`config.mk`:
```
export PLATFORM = asap7
export DESIGN_NAME = uart_rx
export DESIGN_NICKNAME = d
export VERILOG_FILES = /design/src/rtl/uart_rx.sv
export SDC_FILE = /design/constraint.sdc
export NUM_CORES = 1
export LEC_CHECK = 0
export BUFFER_PORTS_ARGS = -buffer_cell BUFx4_ASAP7_75t_R
export CAP_MARGIN = 0
export CORE_MARGIN = 1.5
export CORE_UTILIZATION = 63
export CORNER = BC
export DETAILED_ROUTE_END_ITERATION = 12
export PLACE_DENSITY_LB_ADDON = 0.05
export SYNTH_ARGS = -nofsm -noshare
export SYNTH_HDL_FRONTEND = slang
export SYNTH_SLANG_ARGS = --single-unit
```
`constraint.sdc`:
```
# times in ps, capacitances in fF
create_clock -name clk16x -period 490 [get_ports clk16x]
set_input_delay 49 -clock clk16x [delete_from_list [all_inputs] [get_ports clk16x]]
set_output_delay 49 -clock clk16x [all_outputs]
set_load 1 [all_outputs]
```
`src/rtl/uart_rx.sv`:
```
// UART receiver: 16x-oversampled 8E1 deserialiser with ready/overrun handshake.
// Build option UART_RX_MAJORITY_EN selects 2-of-3 majority sampling per bit.
module uart_rx #(
  parameter int unsigned OVERSAMPLE  = 16,
  parameter int unsigned SYNC_STAGES = 2
) (
  input  logic       clk16x,
  input  logic       clrn,
  input  logic       rxd,
  input  logic       rdn,
  output logic [7:0] d_out,
  output logic       r_ready,
  output logic       parity_error,
  output logic       frame_error,
  output logic       overrun,
  output logic       receiving,
  output logic [3:0] no_bits_rcvd
);

  localparam int unsigned CNT_W = $clog2(OVERSAMPLE);
  localparam logic [CNT_W-1:0] LAST_TICK = CNT_W'(OVERSAMPLE - 1);
`ifdef UART_RX_MAJORITY_EN
  localparam logic [CNT_W-1:0] START_TICK = CNT_W'(OVERSAMPLE / 2);
`else
  localparam logic [CNT_W-1:0] START_TICK = CNT_W'(OVERSAMPLE / 2 - 1);
`endif

  typedef enum logic [2:0] {
    S_IDLE,
    S_START,
    S_DATA,
    S_PARITY,
    S_STOP
  } state_t;

  state_t                   r_state;
  logic [SYNC_STAGES-1:0]   r_sync;
  logic [CNT_W-1:0]         r_cnt;
  logic [7:0]               r_shift;
  logic                     r_perr;

  state_t                   w_state_nxt;
  logic [CNT_W-1:0]         w_cnt_nxt;
  logic [7:0]               w_shift_nxt;
  logic                     w_perr_nxt;
  logic [7:0]               w_dout_nxt;
  logic                     w_ready_nxt;
  logic                     w_pe_nxt;
  logic                     w_fe_nxt;
  logic                     w_ov_nxt;
  logic                     w_rcv_nxt;
  logic [3:0]               w_nbits_nxt;
  logic                     w_done;
  logic                     w_rxs;
  logic                     w_bit;
  logic [2:0]               w_idx;

  assign w_rxs = r_sync[SYNC_STAGES-1];
  assign w_idx = 3'(no_bits_rcvd - 4'd1);

`ifdef UART_RX_MAJORITY_EN
  // Last two synchronised samples; with the current one they straddle the centre tick.
  logic [1:0] r_hist;

  always_ff @(posedge clk16x) begin
    if (!clrn) r_hist <= 2'b11;
    else       r_hist <= {r_hist[0], w_rxs};
  end

  assign w_bit = (r_hist[1] & r_hist[0]) | (r_hist[1] & w_rxs) | (r_hist[0] & w_rxs);
`else
  assign w_bit = w_rxs;
`endif

  always_ff @(posedge clk16x) begin
    if (!clrn) begin
      r_sync       <= '1;
      r_state      <= S_IDLE;
      r_cnt        <= '0;
      r_shift      <= '0;
      r_perr       <= 1'b0;
      d_out        <= '0;
      r_ready      <= 1'b0;
      parity_error <= 1'b0;
      frame_error  <= 1'b0;
      overrun      <= 1'b0;
      receiving    <= 1'b0;
      no_bits_rcvd <= '0;
    end else begin
      r_sync       <= {r_sync[SYNC_STAGES-2:0], rxd};
      r_state      <= w_state_nxt;
      r_cnt        <= w_cnt_nxt;
      r_shift      <= w_shift_nxt;
      r_perr       <= w_perr_nxt;
      d_out        <= w_dout_nxt;
      r_ready      <= w_ready_nxt;
      parity_error <= w_pe_nxt;
      frame_error  <= w_fe_nxt;
      overrun      <= w_ov_nxt;
      receiving    <= w_rcv_nxt;
      no_bits_rcvd <= w_nbits_nxt;
    end
  end

  // Frame sequencing plus the CPU-side handshake; completion takes priority over a read.
  always_comb begin
    w_state_nxt = r_state;
    w_cnt_nxt   = (r_cnt == LAST_TICK) ? '0 : r_cnt + CNT_W'(1);
    w_shift_nxt = r_shift;
    w_perr_nxt  = r_perr;
    w_dout_nxt  = d_out;
    w_ready_nxt = r_ready;
    w_pe_nxt    = parity_error;
    w_fe_nxt    = frame_error;
    w_ov_nxt    = overrun;
    w_rcv_nxt   = receiving;
    w_nbits_nxt = no_bits_rcvd;
    w_done      = 1'b0;

    case (r_state)
      S_IDLE: begin
        w_cnt_nxt = '0;
        if (!w_rxs) begin
          w_state_nxt = S_START;
          w_rcv_nxt   = 1'b1;
        end
      end
      S_START: begin
        if (r_cnt == START_TICK) begin
          w_cnt_nxt = '0;
          if (w_bit) begin
            w_state_nxt = S_IDLE;
            w_rcv_nxt   = 1'b0;
          end else begin
            w_state_nxt = S_DATA;
            w_nbits_nxt = 4'd1;
          end
        end
      end
      S_DATA: begin
        if (r_cnt == LAST_TICK) begin
          w_shift_nxt[w_idx] = w_bit;
          w_nbits_nxt        = no_bits_rcvd + 4'd1;
          if (no_bits_rcvd == 4'd8) w_state_nxt = S_PARITY;
        end
      end
      S_PARITY: begin
        if (r_cnt == LAST_TICK) begin
          w_perr_nxt  = w_bit ^ (^r_shift);
          w_state_nxt = S_STOP;
          w_nbits_nxt = 4'd10;
        end
      end
      S_STOP: begin
        // Finish at mid stop bit so a following start edge is not missed.
        if (r_cnt == LAST_TICK) begin
          w_done      = 1'b1;
          w_state_nxt = S_IDLE;
          w_rcv_nxt   = 1'b0;
          w_nbits_nxt = 4'd0;
        end
      end
      default: begin
        w_state_nxt = S_IDLE;
        w_cnt_nxt   = '0;
        w_rcv_nxt   = 1'b0;
        w_nbits_nxt = 4'd0;
      end
    endcase

    if (w_done) begin
      w_dout_nxt  = r_shift;
      w_pe_nxt    = r_perr;
      w_fe_nxt    = ~w_bit;
      w_ov_nxt    = overrun | (r_ready & rdn);
      w_ready_nxt = 1'b1;
    end else if (!rdn) begin
      w_ready_nxt = 1'b0;
      w_ov_nxt    = 1'b0;
    end
  end

endmodule

```
# Word level (Yosys, flattened, before mapping)
# Cells that the tools add are included.
[totals] ff_bits=35 in_bits=4
[classes] n_addsub=3 magnitude_cmp=2 n_eq_ne=16 n_mux=30 bitwise_logic=6 n_reduce_logical=10
[ops] cell="4-bit 2-to-1 mux" count=7
[ops] cell="4-bit case mux with 5 select lines" count=1
[ops] cell="3-bit 2-to-1 mux" count=6
[ops] cell="2-bit != test, second input constant" count=8
[ops] cell="3-bit case mux with 5 select lines" count=1
[ops] cell="6-bit AND reduction" count=2
[ops] cell="1-bit 2-to-1 mux" count=10
[ops] cell="4-bit by 1-bit adder with 4-bit output, second input constant" count=2
[ops] cell="8-bit bitwise mux" count=1
[ops] cell="4-bit == test, second input constant" count=2
[ops] cell="4-bit case mux with 2 select lines" count=1
[ops] cell="8-bit XOR reduction" count=1
[ops] cell="3-bit by 2-bit == test with 1-bit output, second input constant" count=2
[ops] cell="5-bit AND reduction" count=1
[ops] cell="4-bit by 3-bit == test with 1-bit output, second input constant" count=1
[ops] cell="3-bit by 4-bit < comparator with 1-bit output, second input constant" count=1
[ops] cell="1-bit case mux with 4 select lines" count=1
[ops] cell="2-bit AND reduction" count=2
[ops] cell="1-bit demux with 3-bit select" count=1
[ops] cell="3-bit by 1-bit == test with 1-bit output, second input constant" count=1
[ops] cell="3-bit == test, second input constant" count=1
[ops] cell="3-bit by 1-bit >= comparator with 1-bit output, second input constant" count=1
[ops] cell="3-bit logical NOT" count=1
[ops] cell="1-bit inverter" count=3
[ops] cell="other kinds (9)" count=9

# Logic depth before layout (Yosys ltp)
# Gate-level depths: netlist of the first run.
[depth] ltp_word=6 mapped_depth=6

# Least setup slack after synthesis of the first run
# No wires, ideal clock.
[synth_path] path_kind="reg-to-reg" startpoint="register r_cnt[0]" endpoint="register r_shift[0]" arrival_ps=186.2 setup_slack_ps=288.6 path_stages_with_launch=7 synth_period_minus_slack_ps=201.4 path_cell_list="DFFHQNx1 OR4x1 BUFx6f OR5x1 OR3x1 NAND2x1 OA211x2"
[synth_between] elab_chain_len=2
[synth_rtl] item="from (decl)" line="38" text="logic [CNT_W-1:0] r_cnt;"
[synth_rtl] item="from (signal assigned)" line="92" text="r_cnt <= w_cnt_nxt;"
[synth_rtl] item="4-bit == test" line="141" text="if (r_cnt == LAST_TICK) begin"
[synth_rtl] item="2-bit AND reduction (no line)"
[synth_rtl] item="to (signal assigned)" line="93" text="r_shift <= w_shift_nxt;"
[synth_rtl] item="to (decl)" line="39" text="logic [7:0] r_shift;"
# No other way between the ends.
# A chain may end at the register's enable or synchronous reset.

# Worst setup path after layout of the first run
[layout_path] startpoint="register r_cnt[0]" endpoint="register r_shift[2]"
# Same word-level chain as after synthesis.

==> results of run 1 <==
[cells by family (layout without fill, tap and decap cells)]
kind of cell	after synthesis	count (layout)	synth area share
flops	35	35	0.383
compound gates	50	50	0.209
xor+xnor	11	11	0.0661
fa+ha+maj	1	1	0.00492
simple gates	66	66	0.232
buf+inv	50	64	0.105
[worst reg2reg max path: stages (launching register included)]
cell and delay, ps:
DFFHQNx1 52, OR4x1 51, OR5x1 48, OR3x1 27
NAND2x1 9, OA211x2 20
[path summary, 6_finish.rpt]
check,endpoint,cells past startpoint,slack (ps),startpoint
setup / recovery,r_shift[2]$_SDFFE_PN0P_,5,275,r_cnt[0]$_SDFF_PN0_
hold / removal,r_sync[0]$_SDFF_PN1_,2,28,rxd
setup reg to reg,r_shift[2]$_SDFFE_PN0P_,5,275,r_cnt[0]$_SDFF_PN0_
hold reg to reg,r_sync[1]$_SDFF_PN1_,1,29,r_sync[0]$_SDFF_PN1_
[final cells by class]
class | count | area, µm²
multi-input cells | 128 | 13.7
clock inverters | 1 | 0.0729
repair buffers | 20 | 2.04
clock buffers | 7 | 0.714
well taps | 46 | 1.34
flip-flops and latches | 35 | 10.2
fillers | 204 | 10.6
inverters | 36 | 1.60
[metal layers]
metal  part of all wire  GRT usage
M7                    0          0
M6                    0          0
M5                0.028     0.0213
M4                0.073     0.0182
M3                 0.52      0.131
M2                 0.38      0.135
[power breakdown]
group / switching [W] / internal, W
sequential: 0.0000104 / 0.000114
combinational: 0.0000269 / 0.0000283
clock: 0.0000379 / 0.0000335
[registers in the layout (all words and copies together) (netlist names)]
| register | count |
|---|---|
| d_out | 8 |
| r_shift | 8 |
| no_bits_rcvd | 4 |
| r_cnt | 4 |
| r_state | 3 |
| r_sync | 2 |
| frame_error | 1 |
| overrun | 1 |
| parity_error | 1 |
| r_perr | 1 |
| r_ready | 1 |
| receiving | 1 |
[through the flow]
step | util | total power, W | setup slack (ps) | hold slack (ps)
global placement | 0.717 | 0.000182 | 279 | 31.0
detailed placement | 0.717 | 0.000183 | 275 | 31.4
global route | 0.737 | 0.000258 | 269 | 25.6
floorplan | - | 0.000180 | 289 | 30.4
finish | 0.737 | 0.000251 | 275 | 28.4
CTS | 0.737 | 0.000251 | 276 | 27.8
[cells in the final DEF (no fill, tap or decap), types with 8 or more instances in the layout]
cell type / instances
DFFHQNx1: 35
OA21x2: 8
NAND2x1: 23
BUFx4: 20
XNOR2x2: 9
AO21x1: 9
INVx1: 34
OA211x2: 21
AND3x1: 12
==> flow_metrics.py, run 1 <==
metrics = {
    "run_status": {
        "outcome": "finished clean",
    },
    "detailed_routing": {
        "antenna_left": 0,
        "wl_m4_um": 32,
        "m2_length_um": 165,
        "via_per_inst": 6.72,
        "wire_per_inst_um": 1.60,
        "via_count": 1835,
        "wl_m3_um": 226,
        "route.detailed.drc": 0,
        "first_iter_violations": 88,
        "drt_wl_total_um": 436,
        "firstDrtPassIters": 2,
    },
    "clock_tree": {
        "cts-root-buf": "BUFx2",
        "clockBufferDepth": 2,
        "insertion_delay_ps": 38,
        "clkSlewWorstSetupHoldPaths_ps": 24,
        "cts_tree": "done",
        "cts_hold_buffers": 0,
        "cts_made_buffers": 5,
        "clkSinkCount": 35,
        "cts_resized": 0,
        "cts.htree.levels": 2,
        "cts_setup_buffers": 0,
    },
    "logic_synthesis": {
        "avgSynthCellArea_um2": 0.125,
        "synth_flop_cell": "DFFHQNx1",
        "yosysMostFrequentCell": "DFFHQNx1",
        "synth.cell_area_um2": 26.7,
        "yosysTopAreaCellShare": 0.383,
        "synth.distinct_cells": 30,
        "ys_ff_latch": 35,
        "yosysSeqAreaShare": 0.383,
        "netlist_top_cells_count": "35 x DFFHQNx1, 34 x INVx1, 23 x NAND2x1, 21 x OA211x2, 12 x AND3x1",
        "ys_warn_count": 1,
        "ys_async_sr_fraction": 0,
        "syn_inst": 213,
        "synth.largest_area_cell": "DFFHQNx1",
        "yosys-top-cells-area": "DFFHQNx1 38%, OA211x2 9.2%, NAND2x1 7.5%, INVx1 5.6%, XNOR2x2 5.4%",
        "synthesis.nets": 217,
    },
    "worst_setup_path": {
        "critPathRequiredTime_ps": 521,
        "path_buf_inv": 0,
        "slowest_stage": "DFFHQNx1",
        "cp-start-kind": "register",
        "arrival_ps": 246,
        "critPathMaxFanout": 10,
        "worstSetupPathType": "reg2reg",
        "path_cells": "OR4x1 > OR5x1 > OR3x1 > NAND2x1 > OA211x2",
        "crit_path_max_incr_delay_ps": 52,
        "endpoint_kind": "register",
        "critPathTopFamily": "simple AND/OR/NAND/NOR gates",
    },
    "timing": {
        "tightestPinTransition_ps": 77.2,
        "rsz0062_at_grt": "false",
        "fin_tns_setup_ps": 0,
        "period_share": 0.439,
        "slew_headroom": 0.759,
        "hold_viol": 0,
        "setup_viol": 0,
        "timing.final.crit_period_ps": 215,
        "fin_skew_ps": 3.31,
        "timing.fmax_mhz": 4650,
        "slew_viol_final": 0,
    },
    "die": {
        "initial_core_util": 0.663,
        "pin_count": 21,
        "die-area_um2": 90.4,
        "fp.dieH_um": 9.51,
        "rows": 23,
        "die_w_um": 9.51,
        "core_area_um2": 40.2,
    },
    "run": {
        "cap_violations": 0,
    },
    "placement": {
        "gp_congestion": 0.488,
        "port_buffers": 20,
        "dpl.hpwl_um": 315,
        "placed_area_um2": 28.9,
        "placed_cells": 265,
    },
    "layout": {
        "synthToLayoutAreaGrowth_pct": 11.1,
        "fin_area_um2": 29.7,
        "n_antenna_cell": 0,
        "layout-drive-gt1-share": 0.370,
        "fin_nets": 230,
        "fin_cells": 273,
    },
    "grt": {
        "grt_pass1_wl_um": 750,
        "grtUsageTotal": 0.0630,
        "grt_overflow": 0,
        "grt_max_degree": 36,
        "grt_pass1_vias": 1772,
    },
    "power": {
        "p_leak_nw": 20.0,
        "power_per_cell_area_mw_per_mm2": 8470,
        "vdd_drop_max_uv": 2350,
    },
    "worst_hold_path": {
        "hold_path.class": "in2reg",
    },
}
No activity file was read; power rests on OpenSTA's default activity.
==> inputs of run 2 (changes only) <==
ABC_AREA = 1   (was default)
CORE_UTILIZATION = 59   (was 63)
clock period = 199 ps   (was 490 ps; I/O delays follow)
==> flow_metrics.py, run 2 <==
metrics = {
    "placement": {
        "post-place-ws_ps": 14.9,
        "gp_congestion": 0.516,
        "dpl.hpwl_um": 363,
        "port_buffers": 20,
        "placed_area_um2": 32.8,
    },
    "logic_synthesis": {
        "ys_async_sr_fraction": 0,
        "yosysSeqAreaShare": 0.351,
        "yosys-top-cells-area": "DFFHQNx1 35%, NAND2x1 9.6%, AOI21x1 8.0%, OAI21x1 5.6%, INVx1 5.0%",
        "avgSynthCellArea_um2": 0.125,
        "ys_warn_count": 1,
        "netlist_top_cells_count": "35 x DFFHQNx1, 33 x INVx1, 32 x NAND2x1, 20 x AOI21x1, 15 x NOR2x1",
        "synth.cell_area_um2": 29.1,
        "syn_inst": 232,
        "synthesis.nets": 236,
        "yosysMostFrequentCell": "DFFHQNx1",
        "ys_ff_latch": 35,
        "synth_flop_cell": "DFFHQNx1",
        "yosysTopAreaCellShare": 0.351,
        "synth.largest_area_cell": "DFFHQNx1",
        "synth.distinct_cells": 27,
    },
    "timing": {
        "rsz0062_at_grt": "false",
        "slew_viol_final": 0,
        "fin_ws_ps": 16.4,
        "fin_skew_ps": 3.24,
        "period_share": 0.918,
        "timing.fmax_mhz": 5480,
        "slew_headroom": 0.835,
        "setup_viol": 0,
        "fin_tns_setup_ps": 0,
        "timing.final.crit_period_ps": 183,
        "hold_viol": 0,
        "tightestPinTransition_ps": 52.7,
    },
    "layout": {
        "final_common_cell": "DFFHQNx1",
        "fin_area_um2": 33.9,
        "n_antenna_cell": 0,
        "fillers": 270,
        "final_util": 0.721,
        "layout-drive-gt1-share": 0.338,
        "reg.largest.list": "d_out (8), r_shift (8)",
        "final_cell_mix": "35 x DFFHQNx1, 33 x INVx1, 32 x NAND2x1, 20 x AOI21x1, 20 x BUFx4",
        "fin_nets": 266,
        "synthToLayoutAreaGrowth_pct": 16.6,
    },
    "worst_setup_path": {
        "r2r_setup_slack_ps": 16,
        "rr_worst_depth": 7,
        "arrival_ps": 213,
        "cp-start-kind": "register",
        "critPathRequiredTime_ps": 230,
        "slowest_stage": "DFFHQNx1",
        "worstSetupPathType": "reg2reg",
        "endpoint_kind": "register",
        "path_buf_inv": 2,
        "path_cells": "NOR2x1 > NAND2x1 > INVx4 > AND2x2 > BUFx3 > NAND2x1 > OA211x2",
        "critPathTopFamily": "simple AND/OR/NAND/NOR gates",
        "crit_path_frequent_cell": "NAND2x1",
        "critPathMaxFanout": 9,
        "r2r_end": "d_out[3]$_SDFFE_PN0P_",
        "r2r_start": "r_cnt[0]$_SDFF_PN0_",
        "crit_path_max_incr_delay_ps": 48,
    },
    "grt": {
        "grt_overflow": 0,
        "grt_max_degree": 26,
        "grtUsageTotal": 0.0577,
        "grt_pass1_vias": 1718,
        "grt_pass1_wl_um": 754,
    },
    "die": {
        "die_w_um": 10.0,
        "fp.dieH_um": 10.0,
        "rows": 25,
        "core_area_um2": 47.0,
        "pin_count": 21,
        "initial_core_util": 0.618,
        "die-area_um2": 100,
    },
    "run_status": {
        "outcome": "finished clean",
    },
    "detailed_routing": {
        "first_iter_violations": 31,
        "drt_wl_total_um": 444,
        "route.detailed.drc": 0,
        "firstDrtPassIters": 3,
        "via_count": 1848,
        "wire_per_inst_um": 1.42,
        "wl_m3_um": 222,
        "wl_m4_um": 33,
        "m2_length_um": 177,
        "route.top_layer_used": "M5",
        "antenna_left": 0,
        "via_per_inst": 5.90,
    },
    "clock_tree": {
        "cts_made_buffers": 5,
        "cts_tree": "done",
        "cts-root-buf": "BUFx2",
        "cts_hold_buffers": 1,
        "clockBufferDepth": 2,
        "insertion_delay_ps": 38,
        "clkSlewWorstSetupHoldPaths_ps": 25,
        "cts_resized": 0,
        "clkSinkCount": 35,
        "cts_setup_buffers": 0,
        "cts.htree.levels": 2,
    },
    "worst_hold_path": {
        "whs_endpoint": "r_sync[1]$_SDFF_PN1_",
        "worstHoldStart": "clrn",
        "hold_path.class": "in2reg",
        "holdPathStages": 2,
    },
    "power": {
        "p_leak_nw": 23.2,
        "vdd_drop_max_uv": 6620,
        "power_per_cell_area_mw_per_mm2": 28400,
    },
    "run": {
        "cap_violations": 0,
    },
}
run 2: worst max-delay path by stage:
stage	startpoint	to	slack, ps	depth (start not counted)
2_1_floorplan	r_state[2]$_SDFFE_PN0P_	no_bits_rcvd[2]$_SDFFE_PN0P_	10	7
3_3_place_gp	r_cnt[0]$_SDFF_PN0_	d_out[0]$_SDFFE_PN0P_	17	7
3_5_place_dp	r_cnt[0]$_SDFF_PN0_	d_out[3]$_SDFFE_PN0P_	15	7
4_1_cts	r_cnt[0]$_SDFF_PN0_	d_out[3]$_SDFFE_PN0P_	17	7
5_1_grt	r_cnt[0]$_SDFF_PN0_	d_out[4]$_SDFFE_PN0P_	8	7
6_report	r_cnt[0]$_SDFF_PN0_	d_out[3]$_SDFFE_PN0P_	16	7
run 2: through the flow:
stage	hold slack, ps	instances	total power, W
final	5.54	313	0.000962
after global routing	5.26	313	0.000993
after CTS	5.28	313	0.000965
after global placement	31.2	304	0.000745
after floorplan	25.1	232	0.000690
after detailed placement	31.2	304	0.000747
run 2: routing by layer:
layer  track usage  vias up
M7               0        -
M6               0        0
M5          0.0147        0
M4          0.0227       13
M3           0.124       68
M2           0.117      965
M1               -      802
run 2: kinds of logic after synthesis:
group	Yosys count	share of synthesized area
xor gates and xnor gates	10	0.0552
DFF	35	0.351
and+or+nand+nor	82	0.279
buffers and inverters	45	0.0853
AOI/OAI and AO/OA	60	0.230
run 2: cell type report:
cell class,instances,area [µm²],share of cell area
Tap cell,50,1.46,0.0430
Timing Repair Buffer,32,3.13,0.0925
Multi-Input combinational cell,152,16.4,0.483
Sequential cell,35,10.2,0.301
Clock buffer,8,1.06,0.0314
Inverter,36,1.65,0.0486
run 2: worst reg2reg max path, stage by stage, from the launching register on:
cell,delay [ps]
DFFHQNx1,48
NOR2x1,17
NAND2x1,27
INVx4,14
AND2x2,21
BUFx3,20
NAND2x1,9
OA211x2,21
run 2: power by group:
part	total [W]	internal, W	switching, W
Combinational	0.000396	0.000168	0.000228
Clock	0.000226	0.000135	0.0000906
Sequential	0.000340	0.000307	0.0000331
==> inputs of run 3 (changes only) <==
clock period = 180 ps   (was 199 ps; I/O delays follow)
==> flow_metrics.py, run 3 (synthesis gave the netlist of run 2 again) <==
metrics = {
    "run_status": {
        "outcome": "finished clean",
    },
    "placement": {
        "dpl.hpwl_um": 374,
        "port_buffers": 20,
        "post-place-ws_ps": 0.0852,
        "gp_congestion": 0.525,
    },
    "layout": {
        "layout-drive-gt1-share": 0.388,
        "synthToLayoutAreaGrowth_pct": 21.8,
        "final_common_cell": "DFFHQNx1",
        "n_antenna_cell": 0,
        "final_cell_mix": "33 x DFFHQNx1, 32 x INVx1, 31 x NAND2x1, 24 x BUFx3",
        "reg.largest.list": "d_out (8), r_shift (8)",
        "fin_nets": 281,
        "fillers": 243,
    },
    "worst_setup_path": {
        "worstSetupPathType": "reg2reg",
        "crit_path_max_incr_delay_ps": 56,
        "cp-start-kind": "register",
        "critPathRequiredTime_ps": 211,
        "path_cells": "INVx1 > AND3x4 > NAND2x1 > NOR2x1 > AND3x1 > OA21x2",
        "endpoint_kind": "register",
        "arrival_ps": 205,
        "slowest_stage": "DFFHQNx2",
        "critPathMaxFanout": 5,
        "path_buf_inv": 1,
        "critPathTopFamily": "simple AND/OR/NAND/NOR gates",
    },
    "clock_tree": {
        "insertion_delay_ps": 40,
        "cts.htree.levels": 2,
        "cts_made_buffers": 5,
        "clockBufferDepth": 2,
        "clkSlewWorstSetupHoldPaths_ps": 27,
        "cts_tree": "done",
        "cts-root-buf": "BUFx2",
        "clkSinkCount": 35,
    },
    "die": {
        "die_w_um": 10.0,
        "initial_core_util": 0.618,
        "fp.dieH_um": 10.0,
        "core_area_um2": 47.0,
        "die-area_um2": 100,
        "rows": 25,
        "pin_count": 21,
    },
    "detailed_routing": {
        "wl_m3_um": 233,
        "m2_length_um": 191,
        "drt_wl_total_um": 465,
        "route.detailed.drc": 0,
        "firstDrtPassIters": 4,
        "first_iter_violations": 26,
        "via_per_inst": 6.01,
        "antenna_left": 0,
        "wire_per_inst_um": 1.42,
        "wl_m4_um": 33,
        "via_count": 1970,
    },
    "timing": {
        "timing.fmax_mhz": 5760,
        "rsz0062_at_grt": "false",
        "hold_viol": 0,
        "period_share": 0.965,
        "whs_ps": 5.57,
        "slew_viol_final": 0,
        "slew_headroom": 0.832,
        "tightestPinTransition_ps": 53.6,
        "timing.final.crit_period_ps": 174,
        "fin_skew_ps": 3.87,
        "fin_ws_ps": 6.35,
        "setup_viol": 0,
    },
    "grt": {
        "grtUsageTotal": 0.0604,
        "grt_max_degree": 26,
        "grt_overflow": 0,
        "grt_pass1_wl_um": 787,
        "grt_pass1_vias": 1799,
    },
    "power": {
        "p_leak_nw": 25.3,
        "power_per_cell_area_mw_per_mm2": 30900,
        "vdd_drop_max_uv": 6660,
    },
    "worst_hold_path": {
        "hold_path.class": "in2reg",
    },
    "run": {
        "cap_violations": 0,
    },
}
==> run 3: where the power goes <==
part	internal (W)	leakage, nW	switching, W
Sequential	0.000340	5.79	0.0000265
Clock	0.000118	0.772	0.000112
Combinational	0.000223	18.8	0.000274
Total	0.000681	25.3	0.000413
==> run 3: per-layer routing <==
metal | GRT usage | share of wire
M7 | 0 | 0
M6 | 0 | 0
M5 | 0.0151 | 0.015
M4 | 0.0255 | 0.071
M3 | 0.124 | 0.50
M2 | 0.128 | 0.41
==> run 3: area by class of cell <==
class,count,area (µm²),share of cell area
flip-flops and latches,35,10.2,0.289
multi-input cells,152,16.6,0.469
clock buffers,6,0.802,0.0226
repair buffers,47,4.51,0.127
clock inverters,2,0.146,0.00412
inverters,36,1.66,0.0469
well taps,50,1.46,0.0412
==> run 3: metrics by stage <==
stage / util / total power, W / std cells / setup TNS (ps) / instance area, µm²
2_1_floorplan: - / 0.000763 / 232 / -0.173 / 29.3
3_5_place_dp: 0.719 / 0.000847 / 313 / 0 / 33.8
4_1_cts: 0.740 / 0.00107 / 322 / 0 / 34.8
3_3_place_gp: 0.719 / 0.000846 / 313 / 0 / 33.8
6_report: 0.753 / 0.00109 / 328 / 0 / 35.4
5_1_grt: 0.753 / 0.00113 / 328 / 0 / 35.4
==> run 3: path summary, 6_finish.rpt <==
check | start | to | slack [ps] | depth (start not counted)
hold reg to reg | r_sync[0]$_SDFF_PN1_ | r_sync[1]$_SDFF_PN1_ | 32 | 1
setup / recovery | r_state[1]$_SDFFE_PN0P_ | r_shift[0]$_SDFFE_PN0P_ | 6 | 6
hold / removal | clrn | r_sync[1]$_SDFF_PN1_ | 6 | 2
setup reg to reg | r_state[1]$_SDFFE_PN0P_ | r_shift[0]$_SDFFE_PN0P_ | 6 | 6
==> run 3: repair_timing <==
| action | 4_1_cts | 5_1_grt |
|---|---|---|
| hold endpoints to repair | 1 | 0 |
| hold buffers | 1 | 0 |
| setup buffers | 0 | 6 |
| endpoints found under the setup margin | 0 | 15 |
| gates resized for setup | 0 | 2 |
